Note: the PDK is modified. The flow below ran on ASAP7 with modified .lib files, in which the cells' delays, pin capacitances and power were randomly rescaled. The results are therefore not those of the original ASAP7. The other PDK files (.lef, .gds, wire RC) are unchanged.

[src/rtl/coffee_vend_pkg.sv]
// Shared types, coin constants and the product price table for the coffee vending controller.
package coffee_vend_pkg;

  typedef enum logic [2:0] {
    IDLE     = 3'd0,
    COLLECT  = 3'd1,
    DISPENSE = 3'd2,
    CHANGE   = 3'd3,
    REFUND   = 3'd4
  } vend_state_e;

  localparam logic [3:0] COIN_1  = 4'd1;
  localparam logic [3:0] COIN_2  = 4'd2;
  localparam logic [3:0] COIN_5  = 4'd5;
  localparam logic [3:0] COIN_10 = 4'd10;

  localparam int PRICE_W    = 8;
  localparam int NUM_PRICED = 4;
  // filter, black, bru, nescafe
  localparam logic [PRICE_W-1:0] PRICE [NUM_PRICED] = '{8'd2, 8'd1, 8'd5, 8'd10};
  localparam logic [PRICE_W-1:0] PRICE_DEFAULT = 8'd10;

  function automatic logic [PRICE_W-1:0] price_of(input int unsigned idx);
    logic [PRICE_W-1:0] p;
    if (idx < NUM_PRICED) begin
      p = PRICE[idx[1:0]];
    end else begin
      p = PRICE_DEFAULT;
    end
    return p;
  endfunction

  function automatic logic coin_legal(input logic [3:0] v);
    return (v == COIN_1) || (v == COIN_2) || (v == COIN_5) || (v == COIN_10);
  endfunction

endpackage

[src/rtl/coffee_coin_validator.sv]
// Combinational coin check: legal denomination, no credit overflow, and not blocked by controller state.
module coffee_coin_validator
  import coffee_vend_pkg::*;
#(
  parameter int SUM_W   = 6,
  parameter int MAX_SUM = 31
)(
  input  logic             coin_valid,
  input  logic [3:0]       coin_val,
  input  logic [SUM_W-1:0] credit,
  input  logic             block,
  output logic             accept,
  output logic             reject,
  output logic [SUM_W-1:0] sum
);

  localparam logic [SUM_W:0] MAX_WIDE = (SUM_W+1)'(MAX_SUM);

  logic [SUM_W:0] sum_wide_s;
  logic           over_s;

  // One extra bit on the sum so an overflowing coin never wraps into a small credit
  always_comb begin
    sum_wide_s = (SUM_W+1)'(credit) + (SUM_W+1)'(coin_val);
    over_s     = (sum_wide_s > MAX_WIDE);
    accept     = coin_valid && coin_legal(coin_val) && !over_s && !block;
    reject     = coin_valid && !accept;
    sum        = sum_wide_s[SUM_W-1:0];
  end

endmodule

[src/rtl/coffee_vend_ctrl.sv]
// Coin-summing coffee vending controller: credit, selection, timed dispense, change and refund.
// Optional idle-credit timeout refund is built when COFFEE_TIMEOUT_EN is defined.
module coffee_vend_ctrl
  import coffee_vend_pkg::*;
#(
  parameter int NUM_PRODUCTS    = 4,
  parameter int SUM_W           = 6,
  parameter int MAX_SUM         = 31,
  parameter int DISPENSE_CYCLES = 4,
`ifdef COFFEE_TIMEOUT_EN
  parameter int TIMEOUT_CYCLES  = 1024,
`endif
  localparam int SEL_W = (NUM_PRODUCTS > 1) ? $clog2(NUM_PRODUCTS) : 1
)(
  input  logic             clk,
  input  logic             rst,
  input  logic             coin_valid,
  input  logic [3:0]       coin_val,
  input  logic             sel_valid,
  input  logic [SEL_W-1:0] sel_id,
  input  logic             cancel,
  output logic             coin_reject,
  output logic             dispense,
  output logic [SEL_W-1:0] dispense_id,
  output logic             change_valid,
  output logic [SUM_W-1:0] change_amt,
  output logic [SUM_W-1:0] credit,
  output logic             led_green,
  output logic             led_yellow
);

  localparam int CNT_W = (DISPENSE_CYCLES > 1) ? $clog2(DISPENSE_CYCLES) : 1;
  localparam logic [CNT_W-1:0] CNT_LAST = CNT_W'(DISPENSE_CYCLES - 1);
  localparam int CMP_W = (SUM_W > PRICE_W) ? SUM_W : PRICE_W;

  vend_state_e      state_r, state_next_s;
  logic [SUM_W-1:0] credit_r, credit_next_s, coin_sum_s, change_next_s;
  logic [SEL_W-1:0] sel_r, sel_next_s;
  logic             sel_vld_r, sel_vld_next_s;
  logic [CNT_W-1:0] cnt_r, cnt_next_s;
  logic             coin_block_s, coin_accept_s, coin_reject_s;
  logic             sel_ok_s, sel_take_s, vend_ready_s, tmo_hit_s;
  logic [CMP_W-1:0] credit_ext_s, price_ext_s;

  assign credit_ext_s = CMP_W'(credit_r);
  assign price_ext_s  = CMP_W'(price_of(32'(sel_r)));
  assign vend_ready_s = sel_vld_r && (credit_ext_s >= price_ext_s);
  assign sel_ok_s     = sel_valid && (int'(sel_id) < NUM_PRODUCTS);
  // A pending cancel or timeout in COLLECT outranks a coin arriving in the same cycle
  assign coin_block_s = !((state_r == IDLE) ||
                          ((state_r == COLLECT) && !cancel && !tmo_hit_s));
  assign sel_take_s   = sel_ok_s && ((state_r == IDLE) ||
                        ((state_r == COLLECT) && !cancel && !tmo_hit_s && !vend_ready_s));
  assign credit       = credit_r;

  coffee_coin_validator #(
    .SUM_W   (SUM_W),
    .MAX_SUM (MAX_SUM)
  ) u_coin_validator (
    .coin_valid (coin_valid),
    .coin_val   (coin_val),
    .credit     (credit_r),
    .block      (coin_block_s),
    .accept     (coin_accept_s),
    .reject     (coin_reject_s),
    .sum        (coin_sum_s)
  );

`ifdef COFFEE_TIMEOUT_EN
  localparam int TMO_W = (TIMEOUT_CYCLES > 1) ? $clog2(TIMEOUT_CYCLES) : 1;
  logic [TMO_W-1:0] tmo_cnt_r;

  // Idle-credit counter, restarted by any customer activity while collecting
  always_ff @(posedge clk or posedge rst) begin
    if (rst) begin
      tmo_cnt_r <= '0;
    end else if ((state_r != COLLECT) || coin_accept_s || sel_ok_s) begin
      tmo_cnt_r <= '0;
    end else begin
      tmo_cnt_r <= tmo_cnt_r + 1'b1;
    end
  end

  assign tmo_hit_s = (state_r == COLLECT) && (tmo_cnt_r == TMO_W'(TIMEOUT_CYCLES - 1));
`else
  assign tmo_hit_s = 1'b0;
`endif

  // Next-state, credit and selection logic
  always_comb begin
    state_next_s   = state_r;
    cnt_next_s     = cnt_r;
    if (coin_accept_s) begin
      credit_next_s = coin_sum_s;
    end else begin
      credit_next_s = credit_r;
    end
    if (sel_take_s) begin
      sel_next_s     = sel_id;
      sel_vld_next_s = 1'b1;
    end else begin
      sel_next_s     = sel_r;
      sel_vld_next_s = sel_vld_r;
    end
    case (state_r)
      IDLE: begin
        if (coin_accept_s) begin
          state_next_s = COLLECT;
        end else begin
          state_next_s = IDLE;
        end
      end
      COLLECT: begin
        if (cancel || tmo_hit_s) begin
          state_next_s = REFUND;
        end else if (vend_ready_s) begin
          state_next_s = DISPENSE;
          cnt_next_s   = '0;
        end else begin
          state_next_s = COLLECT;
        end
      end
      DISPENSE: begin
        if (cnt_r == CNT_LAST) begin
          state_next_s = CHANGE;
        end else begin
          cnt_next_s = cnt_r + 1'b1;
        end
      end
      CHANGE, REFUND: begin
        state_next_s   = IDLE;
        credit_next_s  = '0;
        sel_next_s     = '0;
        sel_vld_next_s = 1'b0;
      end
      default: begin
        state_next_s   = IDLE;
        credit_next_s  = '0;
        sel_next_s     = '0;
        sel_vld_next_s = 1'b0;
      end
    endcase
  end

  // Change owed on the cycle the vend or refund completes
  always_comb begin
    if (state_next_s == CHANGE) begin
      change_next_s = SUM_W'(credit_ext_s - price_ext_s);
    end else if (state_next_s == REFUND) begin
      change_next_s = credit_r;
    end else begin
      change_next_s = '0;
    end
  end

  // Controller state register
  always_ff @(posedge clk or posedge rst) begin
    if (rst) begin
      state_r   <= IDLE;
      credit_r  <= '0;
      sel_r     <= '0;
      sel_vld_r <= 1'b0;
      cnt_r     <= '0;
    end else begin
      state_r   <= state_next_s;
      credit_r  <= credit_next_s;
      sel_r     <= sel_next_s;
      sel_vld_r <= sel_vld_next_s;
      cnt_r     <= cnt_next_s;
    end
  end

  // Registered outputs, decoded from the state being entered
  always_ff @(posedge clk or posedge rst) begin
    if (rst) begin
      coin_reject  <= 1'b0;
      dispense     <= 1'b0;
      dispense_id  <= '0;
      change_valid <= 1'b0;
      change_amt   <= '0;
      led_green    <= 1'b1;
      led_yellow   <= 1'b0;
    end else begin
      coin_reject  <= coin_reject_s;
      dispense     <= (state_next_s == DISPENSE);
      dispense_id  <= (state_next_s == DISPENSE) ? sel_next_s : '0;
      change_valid <= (state_next_s == CHANGE) || (state_next_s == REFUND);
      change_amt   <= change_next_s;
      led_green    <= (state_next_s == IDLE) && (credit_next_s == '0);
      led_yellow   <= (state_next_s == DISPENSE) || (state_next_s == CHANGE);
    end
  end

endmodule

[config.mk]
export PLATFORM = asap7
export DESIGN_NAME = coffee_vend_ctrl
export DESIGN_NICKNAME = d
export VERILOG_FILES = /design/src/rtl/coffee_vend_pkg.sv /design/src/rtl/coffee_coin_validator.sv /design/src/rtl/coffee_vend_ctrl.sv
export SDC_FILE = /design/constraint.sdc
export NUM_CORES = 1
export LEC_CHECK = 0
export BC_NLDM_LIB_FILES = /design/modified/asap7sc7p5t_AO_RVT_FF_nldm_211120.lib /design/modified/asap7sc7p5t_INVBUF_RVT_FF_nldm_220122.lib /design/modified/asap7sc7p5t_OA_RVT_FF_nldm_211120.lib /design/modified/asap7sc7p5t_SIMPLE_RVT_FF_nldm_211120.lib /design/modified/asap7sc7p5t_SEQ_RVT_FF_nldm_220123.lib
export BUFFER_PORTS_ARGS = -buffer_cell BUFx2_ASAP7_75t_R
export CORE_MARGIN = 1.2
export CORE_UTILIZATION = 45
export CORNER = BC
export CTS_BUF_LIST = BUFx16f_ASAP7_75t_R
export CTS_CLUSTER_DIAMETER = 25
export DETAILED_ROUTE_END_ITERATION = 8
export MAX_ROUTING_LAYER = M5
export PLACE_DENSITY = 0.74
export SKIP_CTS_REPAIR_TIMING = 1
export SYNTH_ARGS = -nofsm -noshare
export SYNTH_HDL_FRONTEND = slang
export SYNTH_SLANG_ARGS = --single-unit
[constraint.sdc]
# times in ps, capacitances in fF
create_clock -name clk -period 925 [get_ports clk]
set_input_delay 185 -clock clk [delete_from_list [all_inputs] [get_ports clk]]
set_output_delay 185 -clock clk [all_outputs]
set_load 0.5 [all_outputs]
[asap7_excerpts/config.mk]
# Some lines of asap7/config.mk
# The design's config.mk overrides what is set with ?=.
export DONT_USE_CELLS          = *x1p*_ASAP7* *xp*_ASAP7*
export DONT_USE_CELLS          += SDF* ICG*
export IO_PLACER_H             ?= M4
export IO_PLACER_V             ?= M5
export PLACE_DENSITY ?= 0.60
export MIN_ROUTING_LAYER       ?= M2
export MIN_CLK_ROUTING_LAYER   ?= M4
export MAX_ROUTING_LAYER       ?= M7
[asap7_excerpts/tech.lef]
# Some lines of asap7/lef/asap7_tech_1x_201209.lef
LAYER M2
  TYPE ROUTING ;
  DIRECTION HORIZONTAL ;
  WIDTH 0.018 ;
  PITCH 0.045 0.036 ;
END M2
LAYER M3
  TYPE ROUTING ;
  DIRECTION VERTICAL ;
  PITCH 0.036 ;
  WIDTH 0.018 ;
END M3
LAYER M4
  TYPE ROUTING ;
  DIRECTION HORIZONTAL ;
  PITCH 0.048 ;
  WIDTH 0.024 ;
END M4
LAYER M5
  TYPE ROUTING ;
  DIRECTION VERTICAL ;
  PITCH 0.048 ;
  WIDTH 0.024 ;
END M5
LAYER M6
  TYPE ROUTING ;
  DIRECTION HORIZONTAL ;
  PITCH 0.064 ;
  WIDTH 0.032 ;
END M6
LAYER M7
  TYPE ROUTING ;
  DIRECTION VERTICAL ;
  PITCH 0.064 ;
  WIDTH 0.032 ;
  TYPE ROUTING ;
  DIRECTION VERTICAL ;
END M7
# Some lines of asap7/lef/asap7sc7p5t_28_R_1x_220121a.lef
SITE asap7sc7p5t
  CLASS CORE ;
  SIZE 0.054 BY 0.270 ;
END asap7sc7p5t
[asap7_excerpts/setRC.tcl]
# Some lines of asap7/setRC.tcl
# kohm/um and fF/um, for estimates until the routed wires are extracted.
set_layer_rc -layer M2 -resistance 4.62311E-02 -capacitance 1.84542E-01
set_layer_rc -layer M3 -resistance 3.63251E-02 -capacitance 1.53955E-01
set_layer_rc -layer M4 -resistance 2.03083E-02 -capacitance 1.89434E-01
set_layer_rc -layer M5 -resistance 1.93005E-02 -capacitance 1.71593E-01
set_layer_rc -layer M6 -resistance 1.18619E-02 -capacitance 1.76146E-01
set_layer_rc -layer M7 -resistance 1.25311E-02 -capacitance 1.47030E-01
set_wire_rc -signal -resistance 3.23151E-02 -capacitance 1.73323E-01
set_wire_rc -clock -resistance 5.13971E-02 -capacitance 1.44549E-01
[asap7_excerpts/modified/cells.lib]
/* Modified .lib (not the original ASAP7 values) */
/* Excerpt of the modified library that the flow read. It holds, for a selection of cell families,
   the type with the most instances after synthesis (run 1). It also covers part of the worst setup
   path after layout (run 1). Delay tables are given for some arcs of that path, cut to the rows and
   columns near its slews and loads. Where several tables fit an arc's edges, the slowest sets its
   delay; tables that set no delay on this path are left out. The other tables are samples, cut to
   their first index points. All files have the units and conditions of the first. Everything else
   is left out. */
/* /design/modified/asap7sc7p5t_AO_RVT_FF_nldm_211120.lib (modified) */
library (asap7sc7p5t_AO_RVT_FF_nldm_211120) {
  delay_model : table_lookup;
  capacitive_load_unit (1,ff);
  leakage_power_unit : "1pW";
  time_unit : "1ps";
  voltage_unit : "1V";
  nom_voltage : 0.77;
  lu_table_template (delay_template_7x7_x1) {
    variable_1 : input_net_transition;
    variable_2 : total_output_net_capacitance;
  }
  cell (AO21x1_ASAP7_75t_R) {
    area : 0.08748;
    leakage_power () {
      value : 98.4181;
    }
    pin (Y) {
      direction : output;
      function : "(A1 * A2) + (B)";
      max_capacitance : 46.08;
      timing () {
        related_pin : "A2";
        timing_sense : positive_unate;
        timing_type : combinational;
        cell_fall (delay_template_7x7_x1) {
          index_1 ("10, 20");
          index_2 ("1.44, 2.88, 5.76");
          values ( \
            "15.6925, 19.1538, 25.5089", \
            "18.1088, 21.5996, 27.9567" \
          );
        }
      }
    }
    pin (A1) {
      direction : input;
      capacitance : 0.514607;
    }
    pin (A2) {
      direction : input;
      capacitance : 0.526364;
    }
    pin (B) {
      direction : input;
      capacitance : 0.526604;
    }
  }
}
/* /design/modified/asap7sc7p5t_INVBUF_RVT_FF_nldm_220122.lib (modified) */
library (asap7sc7p5t_INVBUF_RVT_FF_nldm_211120) {
  lu_table_template (delay_template_7x7_x1) {
    variable_1 : input_net_transition;
    variable_2 : total_output_net_capacitance;
  }
  power_lut_template (power_template_7x7_x1) {
    variable_1 : input_transition_time;
    variable_2 : total_output_net_capacitance;
  }
  cell (BUFx2_ASAP7_75t_R) {
    area : 0.0729;
    leakage_power () {
      value : 175.697;
    }
    pin (Y) {
      direction : output;
      function : "A";
      max_capacitance : 92.16;
      timing () {
        related_pin : "A";
        timing_sense : positive_unate;
        timing_type : combinational;
        cell_rise (delay_template_7x7_x1) {
          index_1 ("5, 10, 20");
          index_2 ("2.88, 5.76");
          values ( \
            "12.571, 15.9749", \
            "13.846, 17.252", \
            "16.1022, 19.4995" \
          );
        }
      }
    }
    pin (A) {
      direction : input;
      capacitance : 0.455863;
    }
  }
  cell (INVx1_ASAP7_75t_R) {
    area : 0.04374;
    leakage_power () {
      value : 54.7952;
    }
    pin (Y) {
      direction : output;
      function : "!A";
      max_capacitance : 46.08;
      timing () {
        related_pin : "A";
        timing_sense : negative_unate;
        timing_type : combinational;
        cell_rise (delay_template_7x7_x1) {
          index_1 ("5, 10, 20");
          index_2 ("0.72, 1.44");
          values ( \
            "6.84692, 9.45037", \
            "8.79538, 11.6673", \
            "11.5528, 15.3676" \
          );
        }
      }
      internal_power () {
        related_pin : "A";
        rise_power (power_template_7x7_x1) {
          index_1 ("5, 10");
          index_2 ("0.72, 1.44, 2.88");
          values ( \
            "0.17797, 0.183293, 0.18766", \
            "0.171355, 0.174558, 0.1778" \
          );
        }
      }
    }
    pin (A) {
      direction : input;
      capacitance : 0.806785;
    }
  }
}
/* /design/modified/asap7sc7p5t_OA_RVT_FF_nldm_211120.lib (modified) */
library (asap7sc7p5t_OA_RVT_FF_nldm_211120) {
  lu_table_template (delay_template_7x7_x1) {
    variable_1 : input_net_transition;
    variable_2 : total_output_net_capacitance;
  }
  cell (OA21x2_ASAP7_75t_R) {
    area : 0.10206;
    leakage_power () {
      value : 210.74;
    }
    pin (Y) {
      direction : output;
      function : "(A1 * B) + (A2 * B)";
      max_capacitance : 92.16;
      timing () {
        related_pin : "A2";
        timing_sense : positive_unate;
        timing_type : combinational;
        cell_rise (delay_template_7x7_x1) {
          index_1 ("10, 20, 40, 80");
          index_2 ("1.44, 2.88, 5.76");
          values ( \
            "24.3911, 28.1235, 34.5416", \
            "28.3986, 32.1213, 38.5424", \
            "33.8814, 37.7012, 44.2229", \
            "41.1437, 45.0267, 51.5676" \
          );
        }
      }
    }
    pin (A1) {
      direction : input;
      capacitance : 0.575072;
    }
    pin (A2) {
      direction : input;
      capacitance : 0.603096;
    }
    pin (B) {
      direction : input;
      capacitance : 0.591779;
    }
  }
}
/* /design/modified/asap7sc7p5t_SIMPLE_RVT_FF_nldm_211120.lib (modified) */
library (asap7sc7p5t_SIMPLE_RVT_FF_nldm_250407) {
  lu_table_template (delay_template_7x7) {
    variable_1 : input_net_transition;
    variable_2 : total_output_net_capacitance;
  }
  power_lut_template (power_template_7x7) {
    variable_1 : input_transition_time;
    variable_2 : total_output_net_capacitance;
  }
  cell (AND2x2_ASAP7_75t_R) {
    area : 0.08748;
    cell_leakage_power : 209.282;
    leakage_power () {
      value : 209.282;
    }
    pin (Y) {
      direction : output;
      function : "(A * B)";
      max_capacitance : 92.16;
      timing () {
        related_pin : "B";
        timing_sense : positive_unate;
        timing_type : combinational;
        cell_rise (delay_template_7x7) {
          index_1 ("5, 10, 20");
          index_2 ("1.44, 2.88");
          values ( \
            "16.59, 19.453", \
            "18.2484, 21.099", \
            "21.2884, 24.1374" \
          );
        }
      }
    }
    pin (A) {
      direction : input;
      capacitance : 0.52594;
    }
    pin (B) {
      direction : input;
      capacitance : 0.53662;
    }
  }
  cell (FAx1_ASAP7_75t_R) {
    area : 0.20412;
    cell_leakage_power : 238.505;
    leakage_power () {
      value : 238.505;
    }
    pin (CON) {
      direction : output;
      function : "(!A * !B) + (!A * !CI) + (!B * !CI)";
      max_capacitance : 46.08;
      timing () {
        related_pin : "CI";
        timing_sense : negative_unate;
        timing_type : combinational;
        when : "(!A * B)";
        cell_rise (delay_template_7x7) {
          index_1 ("20, 40");
          index_2 ("2.88, 5.76");
          values ( \
            "40.4221, 61.0235", \
            "49.1215, 69.7325" \
          );
        }
      }
    }
    pin (SN) {
      direction : output;
      function : "(A * B * !CI) + (A * !B * CI) + (!A * B * CI) + (!A * !B * !CI)";
      max_capacitance : 46.08;
    }
    pin (A) {
      direction : input;
      capacitance : 2.26804;
    }
    pin (B) {
      direction : input;
      capacitance : 2.4886;
    }
    pin (CI) {
      direction : input;
      capacitance : 1.83293;
    }
  }
  cell (NAND2x1_ASAP7_75t_R) {
    area : 0.08748;
    cell_leakage_power : 90.5483;
    leakage_power () {
      value : 90.5483;
    }
    pin (Y) {
      direction : output;
      function : "(!A) + (!B)";
      max_capacitance : 46.08;
      timing () {
        related_pin : "B";
        timing_sense : negative_unate;
        timing_type : combinational;
        cell_fall (delay_template_7x7) {
          index_1 ("10, 20, 40");
          index_2 ("1.44, 2.88, 5.76");
          values ( \
            "11.9093, 16.3783, 25.0341", \
            "14.7388, 20.4592, 29.5634", \
            "18.1713, 25.7379, 37.5455" \
          );
        }
      }
      internal_power () {
        related_pin : "B";
        rise_power (power_template_7x7) {
          index_1 ("5, 10, 20");
          index_2 ("0.72, 1.44, 2.88");
          values ( \
            "0.240863, 0.263341, 0.283908", \
            "0.219681, 0.239183, 0.261867", \
            "0.212193, 0.223859, 0.239511" \
          );
        }
      }
    }
    pin (A) {
      direction : input;
      capacitance : 1.01424;
    }
    pin (B) {
      direction : input;
      capacitance : 1.01572;
    }
  }
  cell (NOR2x1_ASAP7_75t_R) {
    area : 0.08748;
    cell_leakage_power : 82.5712;
    leakage_power () {
      value : 82.5712;
    }
    pin (Y) {
      direction : output;
      function : "(!A * !B)";
      max_capacitance : 46.08;
      timing () {
        related_pin : "A";
        timing_sense : negative_unate;
        timing_type : combinational;
        cell_fall (delay_template_7x7) {
          index_1 ("40, 80, 160");
          index_2 ("0.72, 1.44");
          values ( \
            "16.3567, 19.9039", \
            "21.313, 25.8701", \
            "28.1284, 34.0166" \
          );
        }
      }
    }
    pin (A) {
      direction : input;
      capacitance : 0.893341;
    }
    pin (B) {
      direction : input;
      capacitance : 0.905436;
    }
  }
  cell (OR3x1_ASAP7_75t_R) {
    area : 0.08748;
    cell_leakage_power : 112.122;
    leakage_power () {
      value : 112.122;
    }
    pin (Y) {
      direction : output;
      function : "(A) + (B) + (C)";
      max_capacitance : 46.08;
      timing () {
        related_pin : "A";
        timing_sense : positive_unate;
        timing_type : combinational;
        cell_rise (delay_template_7x7) {
          index_1 ("5, 10");
          index_2 ("0.72, 1.44");
          values ( \
            "10.4848, 12.6694", \
            "11.9618, 14.1492" \
          );
        }
      }
    }
    pin (A) {
      direction : input;
      capacitance : 0.529493;
    }
    pin (B) {
      direction : input;
      capacitance : 0.496681;
    }
    pin (C) {
      direction : input;
      capacitance : 0.523477;
    }
  }
  cell (TIEHIx1_ASAP7_75t_R) {
    area : 0.04374;
    cell_leakage_power : 1.57402;
    leakage_power () {
      value : 1.57402;
    }
    pin (H) {
      direction : output;
      function : "1";
    }
  }
  cell (XNOR2x2_ASAP7_75t_R) {
    area : 0.16038;
    cell_leakage_power : 302.555;
    leakage_power () {
      value : 302.555;
    }
    pin (Y) {
      direction : output;
      function : "(A * B) + (!A * !B)";
      max_capacitance : 92.16;
      timing () {
        related_pin : "A";
        timing_sense : non_unate;
        timing_type : combinational;
        cell_rise (delay_template_7x7) {
          index_1 ("5, 10, 20");
          index_2 ("1.44, 2.88");
          values ( \
            "19.0765, 21.1625", \
            "20.1394, 22.2304", \
            "21.9999, 24.0882" \
          );
        }
      }
    }
    pin (A) {
      direction : input;
      capacitance : 0.898259;
    }
    pin (B) {
      direction : input;
      capacitance : 0.841902;
    }
  }
}
/* /design/modified/asap7sc7p5t_SEQ_RVT_FF_nldm_220123.lib (modified) */
library (asap7sc7p5t_SEQ_RVT_FF_nldm_220123) {
  lu_table_template (delay_template_7x7) {
    variable_1 : input_net_transition;
    variable_2 : total_output_net_capacitance;
  }
  power_lut_template (passive_power_template_7x1) {
    variable_1 : input_transition_time;
  }
  cell (DFFASRHQNx1_ASAP7_75t_R) {
    area : 0.37908;
    leakage_power () {
      value : 362.275;
    }
    pin (QN) {
      direction : output;
      function : "IQN";
      max_capacitance : 46.08;
      timing () {
        related_pin : "CLK";
        timing_sense : non_unate;
        timing_type : rising_edge;
        cell_rise (delay_template_7x7) {
          index_1 ("5, 10, 20");
          index_2 ("0.72, 1.44, 2.88");
          values ( \
            "38.7911, 42.4996, 48.6207", \
            "40.382, 44.1011, 50.2251", \
            "43.2251, 46.9447, 53.0682" \
          );
        }
      }
    }
    pin (CLK) {
      direction : input;
      capacitance : 0.533341;
      internal_power () {
        when : "(!D * !RESETN * !SETN * !QN)";
        rise_power (passive_power_template_7x1) {
          index_1 ("5, 10, 20");
          values ( \
            "0.38802, 0.382406, 0.376968" \
          );
        }
      }
    }
    pin (D) {
      direction : input;
      capacitance : 0.660835;
    }
    pin (RESETN) {
      direction : input;
      capacitance : 0.851084;
    }
    pin (SETN) {
      direction : input;
      capacitance : 1.23433;
    }
    ff (IQN,IQNN) {
      clear : "!SETN";
      clocked_on : "CLK";
      next_state : "!D";
      preset : "!RESETN";
    }
  }
}
(results with the modified .lib)
# The excerpt's cells in the synthesized netlist (run 1)
synth_cell_usage:
  columns: ["cell", "count", "total_area_um2"]
  rows:
  - ["INVx1", 40, 1.750]
  - ["DFFASRHQNx1", 26, 9.856]
  - ["NAND2x1", 11, 0.962]
  - ["NOR2x1", 11, 0.962]
  - ["AO21x1", 9, 0.787]
  - ["OA21x2", 8, 0.816]
  - ["AND2x2", 8, 0.700]
  - ["OR3x1", 5, 0.437]
  - ["BUFx2", 5, 0.364]
  - ["FAx1", 4, 0.816]
  - ["XNOR2x2", 2, 0.321]
  - ["TIEHIx1", 1, 0.044]
  - ["other types (20)", 45, 5.905]
  - ["total", 175, 23.722]

# Worst setup path after layout (run 1), arc by arc
# Extracted parasitics: loads include the wires, and delays are computed at the effective capacitance, not at the whole load.
layout_launch:
  path_type: "input port to flip-flop"
  input_arrival_ps: 185.0
layout_arcs:
  columns: ["cell", "pins", "edges", "wire_delay_in_ps", "in_slew_ps", "output_load_fF", "cell_delay_ps", "t_out_ps"]
  rows:
  - ["BUFx2", "A -> Y", "rise -> rise", 0.0, 0.1, 3.56, 12.0, 197.1]
  - ["NAND2x1", "B -> Y", "rise -> fall", 0.1, 11.5, 1.87, 13.7, 210.9]
  - ["FAx1", "CI -> CON", "fall -> rise", 0.1, 22.6, 3.16, 43.5, 254.4]
  - ["NOR2x1", "A -> Y", "rise -> fall", 0.2, 73.9, 0.52, 19.3, 274.0]
  - ["AO221x1", "C -> Y", "fall -> fall", 0.0, 21.4, 2.09, 26.7, 300.8]
  - ["AO21x1", "A2 -> Y", "fall -> fall", 0.1, 15.3, 4.86, 24.4, 325.2]
  - ["NAND2x1", "A -> Y", "fall -> rise", 0.7, 26.9, 2.39, 28.5, 354.5]
  - ["OA21x2", "A2 -> Y", "rise -> rise", 0.1, 39.7, 1.95, 35.1, 389.7]
  - ["AO31x2", "A2 -> Y", "rise -> rise", 0.1, 15.9, 0.56, 15.0, 404.8]
  - ["AND2x2", "B -> Y", "rise -> rise", 0.0, 7.6, 0.74, 16.0, 420.9]
layout_path_end:
  t_arrival_ps: 420.9
  required_time_ps: 934.1
  slack_ps: 513.2

(results with the modified .lib)
==> impl_metrics.tcl, run 1 <==
set metrics [dict create \
    part_of_the_yosys_area_used_for_sequential_elements 0.415 \
    fp-row-count 26 \
    critical_path.endpoint_type "flip-flop" \
    drive_above_1_share 0.293 \
    leading_cell_type_in_the_layout_fill_and_taps_excluded "INVx1" \
    buffer_ports.inserted 29 \
    layout.nets 245 \
    core_sq_um 50.4 \
    synth_area_per_cell_sq_um 0.136 \
    final_cell_mix "INVx1 (41), BUFx2 (29), DFFASRHQNx1 (26), TIEHIx1 (26)" \
    vias_per_cell 5.88 \
    hold_viol 0 \
    synth_cell_type_count 32 \
    total_cts_buffers 3 \
    initial_util 0.471 \
    synth-seq-cells 26 \
    largest_net_degree_at_the_start_of_global_routing 27 \
    grt_setup_unrepaired "false" \
    final.period_utilization 0.445 \
    holdCritPathClass "reg2reg" \
    req_time_crit_path_ps 934 \
    average_detailed_routed_wire_length_per_instance_um 1.49 \
    place_area_sq_um 28.2 \
    floorplan.io_pins 30 \
    final-setup-viol-count 0 \
    antenna-diode-count 0 \
    cts_tree "built" \
    drt_pass1_iterations 2 \
    leakage_uw 0.0260 \
    power.ir.vdd_worst_mv 1.72 \
    first_global_vias 1468 \
    cts-root-buf "BUFx16f" \
    htree_num_levels 1 \
    timing.max_cap.violations 0 \
    synth_area_sq_um 23.7 \
    detail_route.drc_violations 0 \
    max_slew_margin 0.726 \
    finish.utilization 0.579 \
    die-area_sq_um 93.3 \
    crit_type "in2reg" \
    die_width_um 9.66 \
    detailedPlacementHpwl_um 338 \
    fmaxAchievable_ghz 2.43 \
    fin_skew_ps 1.56 \
    clk_pin_slew_worst_paths_ps 8 \
    skew_pair_late_insertion_delay_ps 24 \
    critical_path_peak_fanout 6 \
    drtAntennaViolNets 0 \
    holdWs_ps 47.1 \
    cellPowerDensity_nw_per_um2 8330 \
    final_cell_area_sq_um 29.2 \
    worst-slew-pin-transition_ps 87.6 \
    routability_congestion_estimate_from_global_placement 0.550 \
    vias 1653 \
    area_growth_syn_to_layout_pct 23.0 \
    yosysWarnings 1 \
    pre_cts_slack_ps 489 \
    crit_arrival_ps 421 \
    clock_sink_count 26 \
    groute.usage.overall 0.0754 \
    final_critical_path_setup_slack_ps 513 \
    floorplan.die.height_um 9.66 \
    start_kind "input port" \
    post_synth_inst_count 175 \
    global_route_wire_length_before_repair_um 671 \
    result_of_the_run "finished, final reports clean" \
    setup-tns-final_ps 0 \
    wirelength_um 419 \
    final-max-slew-violation-count 0 \
    ctsLongestPathBuffers 2 \
    overflow 0 \
    drt_first_iter_violations 23 \
    fin_crit_ps 412 \
]
## metrics by stage
step	std cells	power [uW]
floorplan	200	184
global placement	277	203
detailed placement	277	203
CTS	281	244
global route	281	253
finish	281	243
## Yosys cell counts
cell | instances | share of area
NOR3x1 | 2 | 0.014
INVx1 | 40 | 0.074
AND2x2 | 8 | 0.030
OR3x1 | 5 | 0.018
NOR2x1 | 11 | 0.041
OAI22x1 | 3 | 0.018
OA31x2 | 1 | 0.0092
OA211x2 | 5 | 0.025
XNOR2x2 | 2 | 0.014
XOR2x2 | 2 | 0.014
OR2x6 | 2 | 0.015
AO22x1 | 1 | 0.0055
OAI21x1 | 3 | 0.015
NAND2x1 | 11 | 0.041
AOI221x1 | 1 | 0.0086
AO31x2 | 2 | 0.020
OR4x1 | 2 | 0.0086
BUFx2 | 5 | 0.015
FAx1 | 4 | 0.034
AND3x1 | 8 | 0.030
DFFASRHQNx1 | 26 | 0.42
OA21x2 | 8 | 0.034
AOI211x1 | 1 | 0.0074
OR3x2 | 1 | 0.0043
INVx3 | 1 | 0.0031
AO221x1 | 2 | 0.012
AOI21x1 | 5 | 0.025
TIEHIx1 | 1 | 0.0018
AO21x1 | 9 | 0.033
AND5x1 | 1 | 0.0049
OR3x4 | 1 | 0.0055
OA22x2 | 1 | 0.0061
## path summary, 6_finish.rpt
| kind | slack (ps) | endpoint | cells past startpoint | startpoint |
|---|---|---|---|---|
| min | 47 | cnt_r[1]$_DFFE_PP0P_ | 1 | cnt_r[1]$_DFFE_PP0P_ |
| max reg2reg | 559 | led_green$_DFF_PP1_ | 9 | sel_r[1]$_DFF_PP0_ |
| min reg2reg | 47 | cnt_r[1]$_DFFE_PP0P_ | 1 | cnt_r[1]$_DFFE_PP0P_ |
| max in group asynchronous | 715 | led_green$_DFF_PP1_ | 3 | rst |
| min in group asynchronous | 178 | dispense$_DFF_PP0_ | 3 | rst |
| max | 513 | led_green$_DFF_PP1_ | 10 | coin_val[0] |
## layer usage
| metal | routed length, um | vias to the layer above | track usage |
|---|---|---|---|
| M1 | - | 637 | - |
| M2 | 158 | 908 | 0.127 |
| M3 | 203 | 89 | 0.113 |
| M4 | 35 | 19 | 0.0135 |
| M5 | 21 | 0 | 0.0291 |
| M6 | 0 | 0 | - |
| M7 | 0 | - | - |
## state kept, by name (all words and copies together) (netlist names)
register / count
cnt_r: 2
change_amt: 6
led_green: 1
dispense_id: 2
dispense: 1
coin_reject: 1
credit: 6
sel_r: 2
change_valid: 1
state_r: 3
sel_vld_r: 1
## cell type report
| type | count | area (sq um) |
|---|---|---|
| Fill cell | 280 | 21.2 |
| Multi-Input combinational cell | 102 | 11.6 |
| Sequential cell | 26 | 9.86 |
| Timing Repair Buffer | 30 | 2.20 |
| Inverter | 41 | 1.82 |
| Tap cell | 52 | 1.52 |
| Tie cell | 26 | 1.14 |
| Clock buffer | 3 | 0.962 |
| Clock inverter | 1 | 0.0437 |
## logic make-up after synthesis
| group | count (synthesis) | share of synthesized area |
|---|---|---|
| flip-flops | 26 | 0.415 |
| adder cells (fa/ha/maj) | 4 | 0.0344 |
| buffers and inverters | 46 | 0.0922 |
| AO/OA/AOI/OAI | 42 | 0.219 |
| AND/OR/NAND/NOR | 52 | 0.210 |
| XOR/XNOR | 4 | 0.0270 |
| other | 1 | 0.00184 |
## critical path, cell delays in order
cell and delay [ps]:
BUFx2 12, NAND2x1 14, FAx1 43, NOR2x1 19, AO221x1 27, AO21x1 24
NAND2x1 29, OA21x2 35, AO31x2 15, AND2x2 16
## power breakdown
part / total, uW / internal, uW / leakage [uW] / switching [uW]
Clock: 40.7 / 25.6 / 0.00200 / 15.2
Combinational: 122 / 56.5 / 0.0187 / 65.3
Sequential: 80.5 / 64.2 / 0.00533 / 16.3
Total: 243 / 146 / 0.0260 / 96.7
(Power assumes the default switching activity.)
==> inputs of run 2 (changes only) <==
clock period = 410 ps   (was 925 ps; I/O delays follow)
(results with the modified .lib)
==> impl_metrics.tcl, run 2 (synthesis results as in run 1) <==
set metrics [dict create \
    cts-root-buf "BUFx16f" \
    detailedPlacementHpwl_um 354 \
    result_of_the_run "finished, final reports clean" \
    switching_portion_of_total_power 0.397 \
    vias 1604 \
    routed-wl-m4_um 26 \
    fmaxAchievable_ghz 2.79 \
    skew_pair_late_insertion_delay_ps 23 \
    power_frac_comb 0.504 \
    drive_above_1_share 0.294 \
    antenna-diode-count 0 \
    filler_cell_count 287 \
    final-setup-viol-count 0 \
    final-max-slew-violation-count 0 \
    total_power_uw 546 \
    drtAntennaViolNets 0 \
    critical_path_peak_fanout 5 \
    htree_num_levels 1 \
    fp-row-count 26 \
    max_slew_margin 0.743 \
    internal_power_uw 329 \
    power.ir.vdd_worst_mv 4.11 \
    worst-slew-pin-transition_ps 82.1 \
    initial_util 0.471 \
    netSwitchingPower_uw 217 \
    total_cts_buffers 3 \
    vias_per_cell 5.73 \
    average_detailed_routed_wire_length_per_instance_um 1.52 \
    cts_tree "built" \
    req_time_crit_path_ps 418 \
    leakage_uw 0.0260 \
    route.m3.wl_um 213 \
    wirelength_um 426 \
    layout.nets 245 \
    critical_path.endpoint_type "flip-flop" \
    die_width_um 9.66 \
    buffer_ports.inserted 29 \
    final.period_utilization 0.874 \
    groute.usage.overall 0.0799 \
    power.clock.fraction 0.163 \
    detail_route.wirelength.m2_um 170 \
    timing.max_cap.violations 0 \
    drt_first_iter_violations 35 \
    clk_pin_slew_worst_paths_ps 8 \
    floorplan.die.height_um 9.66 \
    die-area_sq_um 93.3 \
    grt_setup_unrepaired "false" \
    routability_congestion_estimate_from_global_placement 0.578 \
    cellPowerDensity_nw_per_um2 18700 \
    fin_skew_ps 1.44 \
    crit_arrival_ps 367 \
    first_global_vias 1591 \
    crit_type "reg2reg" \
    area_growth_syn_to_layout_pct 22.8 \
    setup-tns-final_ps 0 \
    ctsLongestPathBuffers 2 \
    sequential_cell_fraction_of_total_power 0.334 \
    hold_viol 0 \
    core_sq_um 50.4 \
    drt_pass1_iterations 2 \
    global_route_wire_length_before_repair_um 729 \
    floorplan.io_pins 30 \
    detail_route.drc_violations 0 \
    final_cell_mix "INVx1 (40), BUFx2 (29), DFFASRHQNx1 (26), TIEHIx1 (26)" \
    leading_cell_type_in_the_layout_fill_and_taps_excluded "INVx1" \
    clock_sink_count 26 \
    start_kind "flip-flop" \
    holdCritPathClass "reg2reg" \
    largest_net_degree_at_the_start_of_global_routing 27 \
    overflow 0 \
    fin_crit_ps 358 \
]
==> run 2: cell count changes in the layout (fill, tap and decap cells not counted), sizes merged <==
| cell | change |
|---|---|
| INV | -1 |
==> run 2: worst max-delay path: stages (launching register included) <==
cell	delay [ps]
DFFASRHQNx1	55
XOR2x2	34
NAND2x1	20
FAx1	52
OA211x2	47
OR2x6	20
OA211x2	31
OA31x2	35
AND5x1	32
AND2x2	17
==> run 2: worst paths after layout <==
check	startpoint	endpoint	slack, ps	depth (start not counted)
min reg2reg	cnt_r[1]$_DFFE_PP0P_	cnt_r[1]$_DFFE_PP0P_	47	1
max	sel_r[1]$_DFF_PP0_	led_green$_DFF_PP1_	52	9
min	cnt_r[1]$_DFFE_PP0P_	cnt_r[1]$_DFFE_PP0P_	47	1
max reg2reg	sel_r[1]$_DFF_PP0_	led_green$_DFF_PP1_	52	9
min in group asynchronous	rst	dispense$_DFF_PP0_	76	3
max in group asynchronous	rst	led_green$_DFF_PP1_	303	3
==> run 2: area by class of cell <==
type	instances	area, sq um	share of cell area
clock buffer	3	0.962	0.0330
inverter	41	1.82	0.0626
multi-input combinational	102	11.6	0.399
sequential	26	9.86	0.338
tap	52	1.52	0.0521
tie	26	1.14	0.0390
timing repair buffer	30	2.20	0.0756
==> run 2: metal layers <==
layer,GRT usage,vias to the layer above,share of wire
M7,-,-,0
M6,-,0,0
M5,0.0202,0,0.035
M4,0.00991,18,0.061
M3,0.125,63,0.50
M2,0.142,887,0.40
M1,-,636,-
==> run 2: power groups by stage <==
stage	Combinational [uW]	Sequential (uW)	Clock [uW]
after floorplan	241	174	0
final	275	182	88.8
after CTS	277	183	89.3
after detailed placement	276	184	0
after global placement	274	183	0
after global routing	293	185	91.7
==> run 2: per-stage QoR <==
| step | hold slack, ps | instance area [sq um] | setup WS, ps | instances | util |
|---|---|---|---|---|---|
| 5_1_grt | 47.9 | 29.1 | 36.8 | 280 | 0.578 |
| 3_3_place_gp | 46.5 | 28.2 | 58.2 | 277 | 0.559 |
| 3_5_place_dp | 47.2 | 28.2 | 53.8 | 277 | 0.559 |
| 2_1_floorplan | 44.6 | 24.8 | 64.5 | 200 | - |
| 6_report | 47.0 | 29.1 | 51.7 | 280 | 0.578 |
| 4_1_cts | 47.1 | 29.1 | 51.4 | 280 | 0.578 |
==> inputs of run 3 (changes only) <==
CORE_UTILIZATION = 50   (was 45)
PLACE_DENSITY = 0.8   (was 0.74)
clock period = 341 ps   (was 410 ps; I/O delays follow)
(results with the modified .lib)
==> impl_metrics.tcl, run 3 (synthesis results as in run 1) <==
set metrics [dict create \
    result_of_the_run "finished, final reports clean" \
    route.m3.wl_um 239 \
    crit_arrival_ps 335 \
    groute.usage.overall 0.0870 \
    place_area_sq_um 28.6 \
    final_cell_mix "INVx1 (41), BUFx2 (29), DFFASRHQNx1 (26), TIEHIx1 (26), NOR2x1 (11)" \
    clock_sink_count 26 \
    min-delay-start "cnt_r[1]$_DFFE_PP0P_" \
    leading_cell_type_in_the_layout_fill_and_taps_excluded "INVx1" \
    overflow 0 \
    req_time_crit_path_ps 350 \
    cellPowerDensity_nw_per_um2 23200 \
    total_cts_buffers 3 \
    largest_net_degree_at_the_start_of_global_routing 16 \
    layout.nets 251 \
    pre_cts_slack_ps 17.4 \
    grt_setup_unrepaired "false" \
    core_sq_um 44.1 \
    detailedPlacementHpwl_um 374 \
    critPathTopFamily "compound AO/OA/AOI/OAI gates" \
    detail_route.drc_violations 0 \
    routed-wl-m4_um 33 \
    crit_path_frequent_cell "NAND2x1" \
    initial_util 0.538 \
    power.ir.vdd_worst_mv 4.93 \
    floorplan.io_pins 30 \
    first_global_vias 1504 \
    worst-slew-pin-transition_ps 137 \
    drt_pass1_iterations 3 \
    reg2reg_from "credit[0]$_DFF_PP0_" \
    htree_num_levels 1 \
    final-setup-viol-count 0 \
    cp_slowest_cell "DFFASRHQNx1" \
    wirelength_um 457 \
    buffer_ports.inserted 29 \
    fin_skew_ps 2.18 \
    hold_viol 0 \
    vias_per_cell 6.03 \
    cts-root-buf "BUFx16f" \
    fin_crit_ps 326 \
    ctsLongestPathBuffers 2 \
    vias 1706 \
    final_cell_area_sq_um 29.6 \
    routability_congestion_estimate_from_global_placement 0.556 \
    cts_tree "built" \
    die_width_um 9.29 \
    global_route_wire_length_before_repair_um 734 \
    drt_first_iter_violations 31 \
    fp-row-count 24 \
    average_detailed_routed_wire_length_per_instance_um 1.61 \
    critical_path.endpoint_type "flip-flop" \
    max_slew_margin 0.570 \
    die-area_sq_um 86.2 \
    drive_above_1_share 0.315 \
    final-max-slew-violation-count 0 \
    crit_type "reg2reg" \
    area_growth_syn_to_layout_pct 25.0 \
    fmaxAchievable_ghz 3.07 \
    holdCritPathClass "reg2reg" \
    timing.critical_path.from "credit[0]$_DFF_PP0_" \
    final.period_utilization 0.957 \
    holdWs_ps 49.3 \
    antenna-diode-count 0 \
    final_critical_path_setup_slack_ps 14.7 \
    total_power_uw 688 \
    start_kind "flip-flop" \
    timing.critical_path.cells "INVx1 > NAND2x1 > FAx1 > NOR2x1 > AO221x1 > AO21x1 > NAND2x1 > OA21x2 > AO31x2 > AND2x2" \
    skew_pair_late_insertion_delay_ps 24 \
    delay_contributed_by_the_slowest_stage_of_the_critical_path_ps 56 \
    floorplan.die.height_um 9.29 \
    clk_pin_slew_worst_paths_ps 8 \
    detail_route.wirelength.m2_um 165 \
    drtAntennaViolNets 0 \
    critical_path_peak_fanout 6 \
    leakage_uw 0.0270 \
    critical_path.n_buffers_inverters 1 \
    timing.max_cap.violations 0 \
]
[run 3: cell count changes in the layout (fill, tap and decap cells not counted), sizes merged]
cell  delta
BUF      +6
INV      +1
[run 3: per-stage QoR]
step	TNS, ps	std cells	util
2_1_floorplan	-0.565	200	-
3_3_place_gp	0	279	0.649
3_5_place_dp	0	279	0.649
4_1_cts	0	283	0.672
5_1_grt	0	283	0.672
6_report	0	283	0.672
[run 3: power by group]
| part | leakage (uW) | switching (uW) | internal [uW] |
|---|---|---|---|
| Combinational | 0.0197 | 192 | 172 |
| Clock | 0.00200 | 41.1 | 69.3 |
| Sequential | 0.00533 | 39.3 | 174 |
[run 3: layer usage]
metal	GRT usage	vias to the layer above	part of all wire
M2	0.147	950	0.36
M4	0.0117	19	0.072
M5	0.0268	0	0.044
M3	0.138	88	0.52
M6	-	0	0
M7	-	-	0
M1	-	649	-
[run 3: final timing paths]
path,end,slack [ps],cells past startpoint
min in group asynchronous,state_r[1]$_DFF_PP0_,77,2
max reg2reg,led_green$_DFF_PP1_,15,10
min reg2reg,cnt_r[1]$_DFFE_PP0P_,49,1
max in group asynchronous,led_green$_DFF_PP1_,198,3
min,cnt_r[1]$_DFFE_PP0P_,49,1
max,led_green$_DFF_PP1_,15,10
[run 3: area by class of cell]
cell class              count  area (sq um)
clock inverters             1        0.0437
multi-input cells         102          11.7
flip-flops and latches     26          9.86
clock buffers               3         0.962
repair buffers             36          2.73
tie cells                  26          1.14
well taps                  48          1.40
inverters                  41          1.82
fillers                   259          14.4
